===== config.mk =====
export PLATFORM = asap7
export DESIGN_NAME = parking_occupancy_ctrl
export DESIGN_NICKNAME = d
export VERILOG_FILES = /design/src/rtl/parking_pkg.sv /design/src/rtl/rise_detect.sv /design/src/rtl/parking_occupancy_ctrl.sv
export SDC_FILE = /design/constraint.sdc
export NUM_CORES = 1
export LEC_CHECK = 0
export ABC_AREA = 1
export BUFFER_PORTS_ARGS = -buffer_cell BUFx3_ASAP7_75t_R
export CAP_MARGIN = 20
export CORE_ASPECT_RATIO = 1.75
export CORE_MARGIN = 2.5
export CORE_UTILIZATION = 58
export CORNER = BC
export DETAILED_ROUTE_END_ITERATION = 7
export PLACE_DENSITY = 0.89
export SLEW_MARGIN = 0
export SYNTH_ARGS = -nofsm -noshare
export SYNTH_HDL_FRONTEND = slang
export SYNTH_SLANG_ARGS = --single-unit

===== constraint.sdc =====
# times in ps, capacitances in fF
create_clock -name clk -period 450 [get_ports clk]
set_clock_uncertainty 10 [all_clocks]
set_input_delay 90 -clock clk [delete_from_list [all_inputs] [get_ports clk]]
set_output_delay 90 -clock clk [all_outputs]
set_load 2 [all_outputs]

===== src/rtl/parking_pkg.sv =====
// parking_pkg: shared occupancy state type and default sizing constants
package parking_pkg;
   typedef enum logic [1:0] {EMPTY, AVAIL, FULL} occ_state_t;
   localparam int DEF_CAPACITY    = 7;
   localparam int DEF_BLINK_TICKS = 6000000;
endpackage


===== src/rtl/rise_detect.sv =====
// rise_detect: one-cycle pulse when a synchronous level goes from low to high
module rise_detect (
   input  logic clk,
   input  logic rst_n,
   input  logic in,
   output logic rise
);
   logic hist;
   // history resets high so a level already asserted at reset release is not an event
   always_ff @(posedge clk or negedge rst_n)
      if (!rst_n) hist <= 1'b1;
      else hist <= in;
   assign rise = in & ~hist;
endmodule


===== src/rtl/parking_occupancy_ctrl.sv =====
// parking_occupancy_ctrl: car occupancy counter with sticky error flags and blinking full indicator
module parking_occupancy_ctrl
   import parking_pkg::*;
#(
   parameter int CAPACITY    = DEF_CAPACITY,
   parameter int CNT_W       = 3,
   parameter int BLINK_TICKS = DEF_BLINK_TICKS
) (
   input  logic             clk,
   input  logic             rst_n,
   input  logic             s,
   input  logic             r,
   input  logic             err_clr,
   output logic [CNT_W-1:0] count,
   output logic             empty,
   output logic             full,
   output logic             err_over,
   output logic             err_under,
   output logic             led_full
);
   localparam int TW = $clog2(BLINK_TICKS);
   localparam logic [CNT_W-1:0] CAP = CNT_W'(CAPACITY);
   localparam logic [TW-1:0] TMAX = TW'(BLINK_TICKS - 1);
   occ_state_t state, state_nxt;
   logic [CNT_W-1:0] cnt, cnt_nxt;
   logic [TW-1:0] tmr;
   logic s_rise, r_rise, ent, ext, over_evt, under_evt, led;
   rise_detect u_s (.clk(clk), .rst_n(rst_n), .in(s), .rise(s_rise));
   rise_detect u_r (.clk(clk), .rst_n(rst_n), .in(r), .rise(r_rise));
   always_ff @(posedge clk or negedge rst_n)
      if (!rst_n) begin
         state     <= EMPTY;
         cnt       <= '0;
         err_over  <= 1'b0;
         err_under <= 1'b0;
         tmr       <= '0;
         led       <= 1'b0;
      end else begin
         state     <= state_nxt;
         cnt       <= cnt_nxt;
         err_over  <= over_evt | (err_over & ~err_clr);
         err_under <= under_evt | (err_under & ~err_clr);
         tmr       <= (state_nxt == FULL && state == FULL) ? ((tmr == TMAX) ? '0 : tmr + TW'(1)) : '0;
         led       <= (state_nxt != FULL) ? 1'b0 : (state != FULL) ? 1'b1 : (tmr == TMAX) ? ~led : led;
      end
   // simultaneous entry and exit cancel out, so neither can raise an error
   always_comb begin
      ent       = s_rise & ~r_rise;
      ext       = r_rise & ~s_rise;
      over_evt  = ent && cnt == CAP;
      under_evt = ext && cnt == '0;
      cnt_nxt   = (ent && cnt != CAP) ? cnt + CNT_W'(1) : (ext && cnt != '0) ? cnt - CNT_W'(1) : cnt;
      state_nxt = (cnt_nxt == '0) ? EMPTY : (cnt_nxt == CAP) ? FULL : AVAIL;
   end
   always_comb begin
      count    = cnt;
      empty    = state == EMPTY;
      full     = state == FULL;
      led_full = led;
   end
endmodule


Word level (Yosys, flattened, before mapping)
Cells that the tools add are included.
{"block": "totals", "output_inout_bits": 8, "word_cells": 52, "register_bits": 33, "inputBits": 5}
{"block": "op_classes", "mux": 9, "add_sub_neg": 3, "n_reduce_logical": 10, "n_eq_ne": 8, "n_bitwise": 14}
{"cell": "23-bit two-way mux", "count": 2}
{"cell": "23-bit by 1-bit adder with 23-bit output (second input constant)", "count": 1}
{"cell": "23-bit == test (second input constant)", "count": 1}
{"cell": "1-bit AND", "count": 6}
{"cell": "3-bit == test (second input constant)", "count": 2}
{"cell": "3-bit zero test", "count": 2}
{"cell": "3-bit two-way mux", "count": 2}
{"cell": "1-bit NOT", "count": 6}
{"cell": "3-bit nonzero test", "count": 2}
{"cell": "1-bit logical AND", "count": 5}
{"cell": "2-bit == test (second input constant)", "count": 2}
{"cell": "2-bit two-way mux", "count": 2}
{"cell": "2-bit != test (second input constant)", "count": 2}
{"cell": "3-bit by 1-bit adder with 3-bit output (second input constant)", "count": 1}
{"cell": "1-bit two-way mux", "count": 3}
{"cell": "3-bit != test (second input constant)", "count": 1}
{"cell": "3-bit by 1-bit subtractor with 3-bit output (second input constant)", "count": 1}
{"cell": "2-bit zero test", "count": 1}
{"cell": "1-bit OR", "count": 2}

Longest topological paths before layout
Gate-level depths: netlist of the first run.
{"block": "logic_depth", "depth_word": 13, "mapped_depth": 10}

By module
From an unflattened synthesis of the first run, not the netlist that was laid out.
{"block": "hier_totals", "hier_cells": 216, "area_unflattened_um2": 32.076}
{"mod": "parking_occupancy_ctrl", "seq_area_each_um2": 11.751, "cells_each": 210, "area_per_inst_um2": 30.939, "instances": 1}
{"mod": "rise_detect", "seq_area_each_um2": 0.379, "cells_each": 3, "area_per_inst_um2": 0.569, "instances": 2}

Worst setup path before layout of the first run
No wires, ideal clock.
{"block": "synth_timing", "path_kind": "input port to flip-flop", "startpoint": "input port r", "endpoint": "register tmr[12]", "slack_ps": 209.0, "arrival_time_ps": 216.2, "stages": 9, "required_ps": 425.2, "path_buffers": 1, "path_cell_list": "NAND2x2 INVx2 NAND2x2 OR2x2 NAND2x1 AOI21x1 NAND3x2 BUFx12f NOR2x2"}
{"block": "synth_via", "elab_chain_cells": 11, "elab_cells_between_ends": 15, "cone_classes": "eq/ne: 2; mux: 5; bitwise: 4; reduce/logical: 4"}
{"element": "start: declaration", "line_no": "parking_occupancy_ctrl.sv:12", "text": "input logic r,"}
{"element": "1-bit AND (*)", "line_no": "rise_detect.sv:13", "text": "assign rise = in & ~hist;"}
{"element": "1-bit AND / 1-bit NOT (equally long branches)", "line_no": "parking_occupancy_ctrl.sv:49, parking_occupancy_ctrl.sv:48"}
{"element": "1-bit logical AND / 1-bit AND (equally long branches)", "line_no": "parking_occupancy_ctrl.sv:52, parking_occupancy_ctrl.sv:48"}
{"element": "3-bit two-way mux / 1-bit logical AND (equally long branches)", "line_no": "parking_occupancy_ctrl.sv:52", "text": "cnt_nxt = (ent && cnt != CAP) ? cnt + CNT_W'(1) : (ext && cnt != '0) ? cnt - CNT_W'(1) : cnt;"}
{"element": "3-bit two-way mux (*)", "line_no": "parking_occupancy_ctrl.sv:52"}
{"element": "3-bit == test", "line_no": "parking_occupancy_ctrl.sv:53", "text": "state_nxt = (cnt_nxt == '0) ? EMPTY : (cnt_nxt == CAP) ? FULL : AVAIL;"}
{"element": "2-bit two-way mux", "line_no": "parking_occupancy_ctrl.sv:53"}
{"element": "2-bit two-way mux (*)", "line_no": "parking_occupancy_ctrl.sv:53"}
{"element": "2-bit == test (*)", "line_no": "parking_occupancy_ctrl.sv:43", "text": "tmr <= (state_nxt == FULL && state == FULL) ? ((tmr == TMAX) ? '0 : tmr + TW'(1)) : '0;"}
{"element": "1-bit logical AND (*)", "line_no": "parking_occupancy_ctrl.sv:43"}
{"element": "23-bit two-way mux (*)", "line_no": "parking_occupancy_ctrl.sv:43"}
{"element": "end signal: assignment", "line_no": "parking_occupancy_ctrl.sv:43"}
{"element": "end: declaration", "line_no": "parking_occupancy_ctrl.sv:26", "text": "logic [TW-1:0] tmr;"}
Every way passes the cells marked *; elsewhere a longest branch is shown, timed or not.
A chain may end at the register's enable or synchronous reset.

Worst setup path after layout of the first run
{"block": "layout_timing", "startpoint": "register cnt[1], in the netlist count[1]", "endpoint": "register tmr[1]"}
{"block": "layout_via", "elab_chain_cells": 10, "elab_cells_between_ends": 15, "cone_classes": "add/sub: 2; eq/ne: 3; mux: 5; reduce/logical: 5"}
{"element": "start: declaration", "line_no": "parking_occupancy_ctrl.sv:25", "text": "logic [CNT_W-1:0] cnt, cnt_nxt;"}
{"element": "start signal: assignment", "line_no": "parking_occupancy_ctrl.sv:40", "text": "cnt <= cnt_nxt;"}
{"element": "branches (longest 3 deep; another with 3-bit by 1-bit subtractor with 3-bit output)"}
{"element": "3-bit two-way mux (*)", "line_no": "parking_occupancy_ctrl.sv:52"}
{"element": "3-bit == test", "line_no": "parking_occupancy_ctrl.sv:53"}
{"element": "2-bit two-way mux", "line_no": "parking_occupancy_ctrl.sv:53"}
{"element": "2-bit two-way mux (*)", "line_no": "parking_occupancy_ctrl.sv:53"}
{"element": "2-bit == test (*)", "line_no": "parking_occupancy_ctrl.sv:43"}
{"element": "1-bit logical AND (*)", "line_no": "parking_occupancy_ctrl.sv:43"}
{"element": "23-bit two-way mux (*)", "line_no": "parking_occupancy_ctrl.sv:43"}
Mark *: on every way between the ends.

==> flow_metrics.py, run 1 <==
metrics = {
    "place": {
        "dp_hpwl_um": 356,
        "port_buffers": 12,
        "gp_congestion": 0.486,
    },
    "logic_synthesis": {
        "synth_warnings": 1,
        "syn-cell-area_um2": 30.8,
        "synth_cell_types": 23,
        "avgSynthCellArea_um2": 0.153,
        "ys_seq_elements": 33,
        "synth-seq-area-share_pct": 40.6,
        "synthCells": 202,
    },
    "timing": {
        "setup_tns_ps": 0,
        "maxSlewHeadroom_pct": 69.5,
        "period_needed_ps": 244,
        "worst_hold_slack_ps": 36.9,
        "post-route-period-util_pct": 54.2,
        "setup_viol": 0,
        "rsz0062_at_grt": "false",
        "finalHoldViolCount": 0,
        "drv_slew": 0,
        "worst_pin_slew_ps": 97.6,
        "fmax_ghz": 4.10,
    },
    "drt": {
        "drtIter0Drc": 20,
        "wl_um": 420,
        "drc": 0,
        "antenna_left": 0,
        "viasPerCell": 5.18,
        "wl_per_cell_um": 1.32,
        "first_pass_iters": 3,
        "dr_total_vias": 1643,
    },
    "grt": {
        "grt_pass1_wl_um": 738,
        "grt_max_degree": 34,
        "overflow": 0,
        "grt_usage_pct": 3.68,
        "grt_pass1_vias": 1696,
    },
    "floorplan": {
        "ios": 13,
        "fp.coreArea_um2": 50.1,
        "die-area_um2": 154,
        "die_h_um": 14.6,
        "rows": 34,
        "die_w_um": 10.5,
        "initial_core_util_pct": 61.6,
    },
    "power_and_ir_drop": {
        "sw_frac_of_total_pct": 42.1,
        "comb_power_share_pct": 36.2,
        "power_frac_clock_pct": 25.0,
        "internal_power_w": 0.000142,
        "power.leakage_nw": 15.4,
        "ir_drop_v": 0.00409,
        "seq_power_share_pct": 38.8,
        "p_sw_w": 0.000104,
        "powerDensity_nw_per_um2": 7020,
    },
    "layout": {
        "multi_input_area_um2": 16.1,
        "drive_above_1_share_pct": 32.5,
        "nets": 254,
        "area_growth_pct": 13.7,
        "register_area_um2": 12.5,
        "diodes": 0,
        "fillers": 260,
    },
    "setup_path": {
        "crit_path_max_incr_delay_ps": 63,
        "critical_path_buf_inv_count": 1,
        "crit_required_ps": 463,
        "worstPathMaxFanout": 12,
        "path_class": "flip-flop to flip-flop",
        "timing.rr.start": "count[1]",
        "crit_slowest_cell": "DFFASRHQNx1",
        "critPathLaunchType": "flip-flop",
        "crit_family": "simple AND/OR/NAND/NOR gates",
        "r2r_slack_ps": 206,
        "cpMostUsedCell": "NOR2x1",
        "crit_arrival_ps": 257,
        "crit_chain": "NOR2x2 > NAND2x1 > INVx2 > NOR2x1 > OAI21x1 > AOI21x1 > NAND3x2 > NOR2x1",
        "crit_path_start": "count[1]",
        "worst_setup_path_end_kind": "flip-flop",
    },
    "clock_tree": {
        "cts_hold_buf": 0,
        "cts_buffers": 5,
        "tritoncts": "done",
        "clock-sinks": 33,
        "clk_latency_ps": 37,
        "root_buffer": "BUFx2",
        "htree_levels": 2,
        "cts.repair.resized": 0,
        "clk_pin_slew_ps": 21,
        "clockBufferDepth": 2,
        "cts_setup_buffers": 0,
    },
    "min_path": {
        "hp-start": "err_under",
        "min_path_type": "flip-flop to flip-flop",
    },
    "flow_run": {
        "cap_violations": 0,
    },
    "outcome": {
        "status": "complete, no violations",
    },
}
final timing paths:
path / endpoint / depth (start not counted)
setup reg to reg: tmr[1] / 8
setup / recovery: tmr[1] / 8
min in group asynchronous: tmr[16] / 1
max in group asynchronous: u_s.hist / 1
hold / removal: err_under / 2
hold reg to reg: err_under / 2
state kept, by name (all words and copies together), names as in the netlist:
name,count
count,3
err_over,1
err_under,1
led_full,1
state,2
tmr,23
u_r.hist,1
u_s.hist,1
power groups by stage:
stage / combinational (W) / sequential, W / clock, W
after floorplan: 0.0000849 / 0.0000902 / 0
after global placement: 0.0000898 / 0.0000978 / 0
after detailed placement: 0.0000905 / 0.0000979 / 0
after CTS: 0.0000907 / 0.0000956 / 0.0000625
after global routing: 0.0000944 / 0.0000965 / 0.0000659
final: 0.0000891 / 0.0000954 / 0.0000615
cell families after synthesis:
family,Yosys count,share of synthesized area (%)
AO/OA/AOI/OAI,15,5.39
buffers and inverters,33,7.04
AND/OR/NAND/NOR,102,37.5
XOR/XNOR,18,9.36
flip-flops,33,40.6
other,1,0.142
cells in the final DEF, fill, tap and decap left out, drive strengths merged:
cell and instances:
OA21 2, TIEHI 33, NAND2 28, NAND3 10
AO32 2, DFFASRHQN 33, INV 29, XOR2 14
AND3 8, AOI21 3, AND2 4, OAI21 6
AO21 2, NOR3 1, BUF 19, NOR2 48
OR2 3, XNOR2 4
synth_stat cells (all sizes together):
| master | instances | area share (%) |
|---|---|---|
| BUF | 4 | 2.6 |
| OAI21 | 6 | 2.3 |
| NOR3 | 1 | 0.52 |
| TIEHI | 1 | 0.14 |
| OR2 | 3 | 0.85 |
| AO21 | 2 | 0.57 |
| NOR2 | 48 | 18 |
| AND3 | 8 | 2.3 |
| XNOR2 | 4 | 2.1 |
| AOI21 | 3 | 1.1 |
| XOR2 | 14 | 7.3 |
| NAND2 | 28 | 8.5 |
| AO32 | 2 | 0.76 |
| INV | 29 | 4.4 |
| OA21 | 2 | 0.66 |
| AND2 | 4 | 1.1 |
| DFFASRHQN | 33 | 41 |
| NAND3 | 10 | 6.1 |
final cells by class:
class	instances	share of cell area (%)
Multi-Input combinational cell	135	45.9
Sequential cell	33	35.7
Tap cell	68	5.65
Tie cell	33	4.12
Inverter	29	3.87
Timing Repair Buffer	12	2.99
Clock buffer	7	1.75
tightest hold or removal path: cells and delay by family (launching register included):
| kind | cells | cell delay, ps |
|---|---|---|
| compound gates | 1 | 14 |
| buf+inv | 1 | 7 |
| flops | 1 | 40 |
per-stage QoR:
| stage | area (um2) | total power, W | worst slack [ps] | util (%) | cells |
|---|---|---|---|---|---|
| after floorplan | 32.2 | 0.000175 | 209 | - | 234 |
| after global placement | 34.5 | 0.000188 | 173 | 68.8 | 310 |
| after detailed placement | 34.5 | 0.000188 | 170 | 68.8 | 310 |
| after CTS | 35.1 | 0.000249 | 208 | 70.0 | 317 |
| after global routing | 35.1 | 0.000257 | 195 | 70.0 | 317 |
| final | 35.1 | 0.000246 | 206 | 70.0 | 317 |
per-layer routing:
metal / vias to the layer above / global-route usage (%) / routed length [um]
M3: 34 / 8.74 / 256
M2: 928 / 6.29 / 135
M6: 0 / 0 / 0
M7: - / 0 / 0
M5: 0 / 1.36 / 12
M1: 667 / - / -
M4: 14 / 1.22 / 16
Power figures use the tool's default switching activity.
==> inputs of run 2 (changes only) <==
- clock period: 450 -> 230 ps (I/O delays scaled with it)
==> run 2 against run 1 <==
Effect of this change:
- via count grew 1.6%
- wire length is 3.3% higher
- fmax rose by 10%
- flip-flop and latch count did not move
- largest cell class unchanged
- critical path depth up 1
- combinational power up 120%
- hold slack lost 32 ps
- sequential share of layout area is 1.5 points lower
- final cell count rose by 3.8%
- utilization up 3.0 points
- non-clock buffer count increased by 11
==> flow_metrics.py, run 2 (synthesized netlist as in run 1, its figures left out) <==
metrics = {
    "outcome": {
        "status": "complete, no violations",
    },
    "setup_path": {
        "path_class": "flip-flop to flip-flop",
        "worst_setup_path_end_kind": "flip-flop",
        "r2r_cells": 9,
        "timing.rr.start": "count[1]",
        "crit_required_ps": 245,
        "crit_chain": "NOR2x2 > NAND2x2 > INVx2 > NOR2x1 > OAI21x1 > AOI21x1 > NAND3x2 > BUFx6f > NOR2x2",
        "cpMostUsedCell": "NOR2x2",
        "worstPathMaxFanout": 6,
        "crit_arrival_ps": 236,
        "crit_slowest_cell": "DFFASRHQNx1",
        "crit_path_max_incr_delay_ps": 62,
        "r2r-end": "tmr[16]",
        "critPathLaunchType": "flip-flop",
        "r2r_slack_ps": 8,
    },
    "timing": {
        "worst_pin_slew_ps": 77.7,
        "setup_tns_ps": 0,
        "rsz0062_at_grt": "false",
        "finalHoldViolCount": 0,
        "fmax_ghz": 4.51,
        "drv_slew": 0,
        "setup_viol": 0,
        "post-route-period-util_pct": 96.3,
        "period_needed_ps": 222,
        "maxSlewHeadroom_pct": 75.7,
    },
    "grt": {
        "overflow": 0,
        "grt_pass1_vias": 1744,
        "grt_pass1_wl_um": 763,
        "grt_usage_pct": 3.78,
        "grt_max_degree": 34,
    },
    "layout": {
        "multi_input_area_um2": 16.2,
        "final_cell_mix": "DFFASRHQNx1, TIEHIx1, NAND2x1, NOR2x2, NOR2x1",
        "regMostFlops": "tmr",
        "area_growth_pct": 18.6,
        "largest_reg_flops": 23,
        "finish.utilization_pct": 73.0,
        "drive_above_1_share_pct": 36.0,
        "final_cells": 329,
        "diodes": 0,
        "register_area_um2": 12.5,
        "fillers": 243,
        "design_area_um2": 36.6,
        "nets": 265,
    },
    "drt": {
        "antenna_left": 0,
        "dr_total_vias": 1669,
        "wl_um": 434,
        "first_pass_iters": 2,
        "drc": 0,
        "viasPerCell": 5.07,
        "wl_per_cell_um": 1.32,
        "drtIter0Drc": 14,
    },
    "clock_tree": {
        "clock-sinks": 33,
        "clockBufferDepth": 2,
        "clk_pin_slew_ps": 23,
        "clk_latency_ps": 37,
        "cts_buffers": 5,
        "tritoncts": "done",
        "htree_levels": 2,
        "root_buffer": "BUFx2",
    },
    "floorplan": {
        "fp.coreArea_um2": 50.1,
        "initial_core_util_pct": 61.6,
        "die_h_um": 14.6,
        "die-area_um2": 154,
        "rows": 34,
        "die_w_um": 10.5,
        "ios": 13,
    },
    "place": {
        "gp_congestion": 0.481,
        "dp.cells": 317,
        "dpl_cell_area_um2": 35.2,
        "dp_hpwl_um": 360,
        "port_buffers": 12,
    },
    "power_and_ir_drop": {
        "powerDensity_nw_per_um2": 15000,
        "ir_drop_v": 0.00982,
        "power.leakage_nw": 17.5,
        "total_power_w": 0.000548,
    },
    "flow_run": {
        "cap_violations": 0,
    },
    "min_path": {
        "min_path_type": "input port to async pin",
    },
}
==> run 2: worst max path at each step <==
stage | start | endpoint | slack (ps) | cells past startpoint
floorplan | tmr[0] | tmr[10] | 19 | 8
global placement | count[1] | tmr[22] | 10 | 9
detailed placement | count[1] | tmr[20] | 6 | 9
CTS | count[1] | tmr[20] | 3 | 9
global route | count[1] | tmr[22] | 1 | 9
finish | count[1] | tmr[16] | 8 | 9
==> run 2: area by class of cell <==
cell class                 instances  share of cell area [%]
sequential                        33                    34.2
multi-input combinational        135                    44.2
timing repair buffer              23                    5.90
tap                               68                    5.42
tie                               33                    3.95
inverter                          29                    3.71
clock buffer                       8                    2.59
==> run 2: what timing repair did <==
item | in CTS | in global routing
endpoints found under the hold margin | 2 | 0
endpoints found under the setup margin | 0 | 18
setup buffers | 0 | 2
gates resized for setup | 0 | 1
hold buffers | 2 | 0
==> run 2: power by group <==
part,internal (W),switching [W],leakage [nW],total [W]
Sequential,0.000160,0.0000244,3.40,0.000184
Clock,0.0000973,0.0000714,0.750,0.000169
Combinational,0.0000767,0.000118,13.4,0.000195
Total,0.000334,0.000214,17.5,0.000548
==> run 2: metrics by stage <==
stage          worst slack (ps)  hold slack [ps]
5_1_grt                    1.42             3.41
3_3_place_gp               9.71             36.5
2_1_floorplan              19.0             10.2
4_1_cts                    3.32             5.00
6_report                   8.47             4.82
3_5_place_dp               6.44             36.8
==> run 2: layer usage <==
layer	wire (um)	up-vias	global-route usage (%)
M3	263	43	8.99
M1	-	690	-
M4	18	12	1.04
M6	0	0	0
M2	140	924	6.73
M5	12	0	1.28
M7	0	-	0
==> run 2: critical path, delay by kind of cell (launching register included) <==
family | cells | cell delay (ps)
simple gates | 5 | 67
flops | 1 | 62
compound gates | 2 | 37
buf+inv | 2 | 29
==> inputs of run 3 (changes only) <==
- CTS_BUF_LIST: default -> BUFx2_ASAP7_75t_R BUFx4_ASAP7_75t_R BUFx8_ASAP7_75t_R
==> run 3 against run 2 <==
Effect of this change:
- setup slack better by 0.47 ps
- global-route usage hardly changed
- power is 5.2% lower
- sequential power hardly changed
- sequential share of layout area is 0.16 points higher
- critical path type unchanged
- via count is 0.42% lower
- fmax is 0.21% higher
- combinational power hardly changed
- final cell count stayed put
- count of clock-buffer cells in the layout is 1 lower
==> flow_metrics.py, run 3 (synthesized netlist as in run 1, its figures left out) <==
metrics = {
    "power_and_ir_drop": {
        "power.leakage_nw": 17.3,
        "ir_drop_v": 0.00938,
        "powerDensity_nw_per_um2": 14300,
    },
    "place": {
        "dp.cells": 317,
        "dp_slack_ps": 6.44,
        "port_buffers": 12,
        "dp_hpwl_um": 360,
        "gp_congestion": 0.481,
    },
    "floorplan": {
        "initial_core_util_pct": 61.6,
        "die_h_um": 14.6,
        "ios": 13,
        "die-area_um2": 154,
        "fp.coreArea_um2": 50.1,
        "rows": 34,
        "die_w_um": 10.5,
    },
    "grt": {
        "gr-usage-m3_pct": 8.95,
        "grt_usage_pct": 3.78,
        "overflow": 0,
        "gr-max-usage-layer": "M3",
        "m4_usage_pct": 0.963,
        "globalRoutem2Util_pct": 6.73,
        "grt_pass1_wl_um": 762,
        "grt_pass1_vias": 1740,
        "grt_max_degree": 34,
    },
    "setup_path": {
        "crit_required_ps": 245,
        "cpMostUsedCell": "NOR2x2",
        "crit_family": "simple AND/OR/NAND/NOR gates",
        "timing.rr.start": "count[1]",
        "critical_path_buf_inv_count": 2,
        "worstPathMaxFanout": 6,
        "path_class": "flip-flop to flip-flop",
        "critPathLaunchType": "flip-flop",
        "crit_path_max_incr_delay_ps": 62,
        "r2r-end": "tmr[16]",
        "worst_setup_path_end_kind": "flip-flop",
        "crit_slowest_cell": "DFFASRHQNx1",
        "r2r_slack_ps": 9,
        "r2r_cells": 9,
        "crit_chain": "NOR2x2 > NAND2x2 > INVx2 > NOR2x1 > OAI21x1 > AOI21x1 > NAND3x2 > BUFx6f > NOR2x2",
        "crit_arrival_ps": 236,
    },
    "timing": {
        "fmax_ghz": 4.52,
        "worst_pin_slew_ps": 77.6,
        "rsz0062_at_grt": "false",
        "post-route-period-util_pct": 96.1,
        "setup_viol": 0,
        "period_needed_ps": 221,
        "worst_hold_slack_ps": 4.74,
        "final.setup.worst_slack_ps": 8.94,
        "finalHoldViolCount": 0,
        "drv_slew": 0,
        "setup_tns_ps": 0,
        "maxSlewHeadroom_pct": 75.7,
    },
    "drt": {
        "viasPerCell": 5.05,
        "first_pass_iters": 2,
        "drc": 0,
        "wl_um": 433,
        "drtIter0Drc": 22,
        "dr_total_vias": 1662,
        "antenna_left": 0,
        "wl_per_cell_um": 1.32,
    },
    "clock_tree": {
        "htree_levels": 2,
        "cts_buffers": 5,
        "clockBufferDepth": 2,
        "clk_pin_slew_ps": 23,
        "root_buffer": "BUFx2",
        "tritoncts": "done",
        "clock-sinks": 33,
        "clk_latency_ps": 37,
    },
    "layout": {
        "drive_above_1_share_pct": 36.0,
        "largest_reg_flops": 23,
        "fillers": 245,
        "diodes": 0,
        "nets": 265,
        "final_cell_mix": "DFFASRHQNx1, TIEHIx1, NAND2x1, NOR2x2, NOR2x1",
        "area_growth_pct": 18.0,
        "regMostFlops": "tmr",
        "final_cells": 329,
    },
    "min_path": {
        "min_path_type": "input port to async pin",
    },
    "flow_run": {
        "cap_violations": 0,
    },
    "outcome": {
        "status": "complete, no violations",
    },
}
-- run 3: cell count changes in the layout (fill, tap and decap cells not counted) --
cell and delta:
BUFx12 -1, INVx2 +1
-- run 3: worst reg2reg max path, stage delays in order (launching register included) --
cell and delay, ps:
DFFASRHQNx1 62, NOR2x2 20, NAND2x2 13, INVx2 7, NOR2x1 12, OAI21x1 12, AOI21x1 25, NAND3x2 17
BUFx6f 22, NOR2x2 10
-- run 3: repair_timing --
item                                    in CTS  in global routing
hold buffers                                 2                  0
endpoints found under the setup margin       0                 18
hold endpoints to repair                     2                  0
setup buffers                                0                  2
resized for setup                            0                  1
-- run 3: worst max-delay path by stage --
stage	depth (start not counted)	end	from
finish	9	tmr[16]	count[1]
global route	9	tmr[22]	count[1]
CTS	9	tmr[20]	count[1]
detailed placement	9	tmr[20]	count[1]
global placement	9	tmr[22]	count[1]
floorplan	8	tmr[10]	tmr[0]
-- run 3: where the power goes --
| part | switching, W | internal (W) | total (W) |
|---|---|---|---|
| clock | 0.0000711 | 0.0000695 | 0.000141 |
| sequential | 0.0000243 | 0.000160 | 0.000184 |
| combinational | 0.000118 | 0.0000767 | 0.000195 |
-- run 3: layout make-up --
class / count / area, um2 / share of cell area [%]
clock buffer: 7 / 0.714 / 1.96
clock inverter: 1 / 0.0583 / 0.160
inverter: 29 / 1.36 / 3.73
multi-input combinational: 135 / 16.2 / 44.4
sequential: 33 / 12.5 / 34.4
tap: 68 / 1.98 / 5.45
tie: 33 / 1.44 / 3.97
timing repair buffer: 23 / 2.16 / 5.93
-- run 3: per-stage QoR --
stage,power (W),cell area (um2),util (%)
after floorplan,0.000343,32.2,-
after global placement,0.000373,35.2,70.4
after detailed placement,0.000373,35.2,70.4
after CTS,0.000514,36.2,72.2
after global routing,0.000540,36.4,72.7
final,0.000519,36.4,72.7
-- run 3: per-layer routing --
layer,wire length (um),vias up
M7,0,-
M6,0,0
M5,13,0
M4,17,14
M3,261,42
M2,140,916
M1,-,690
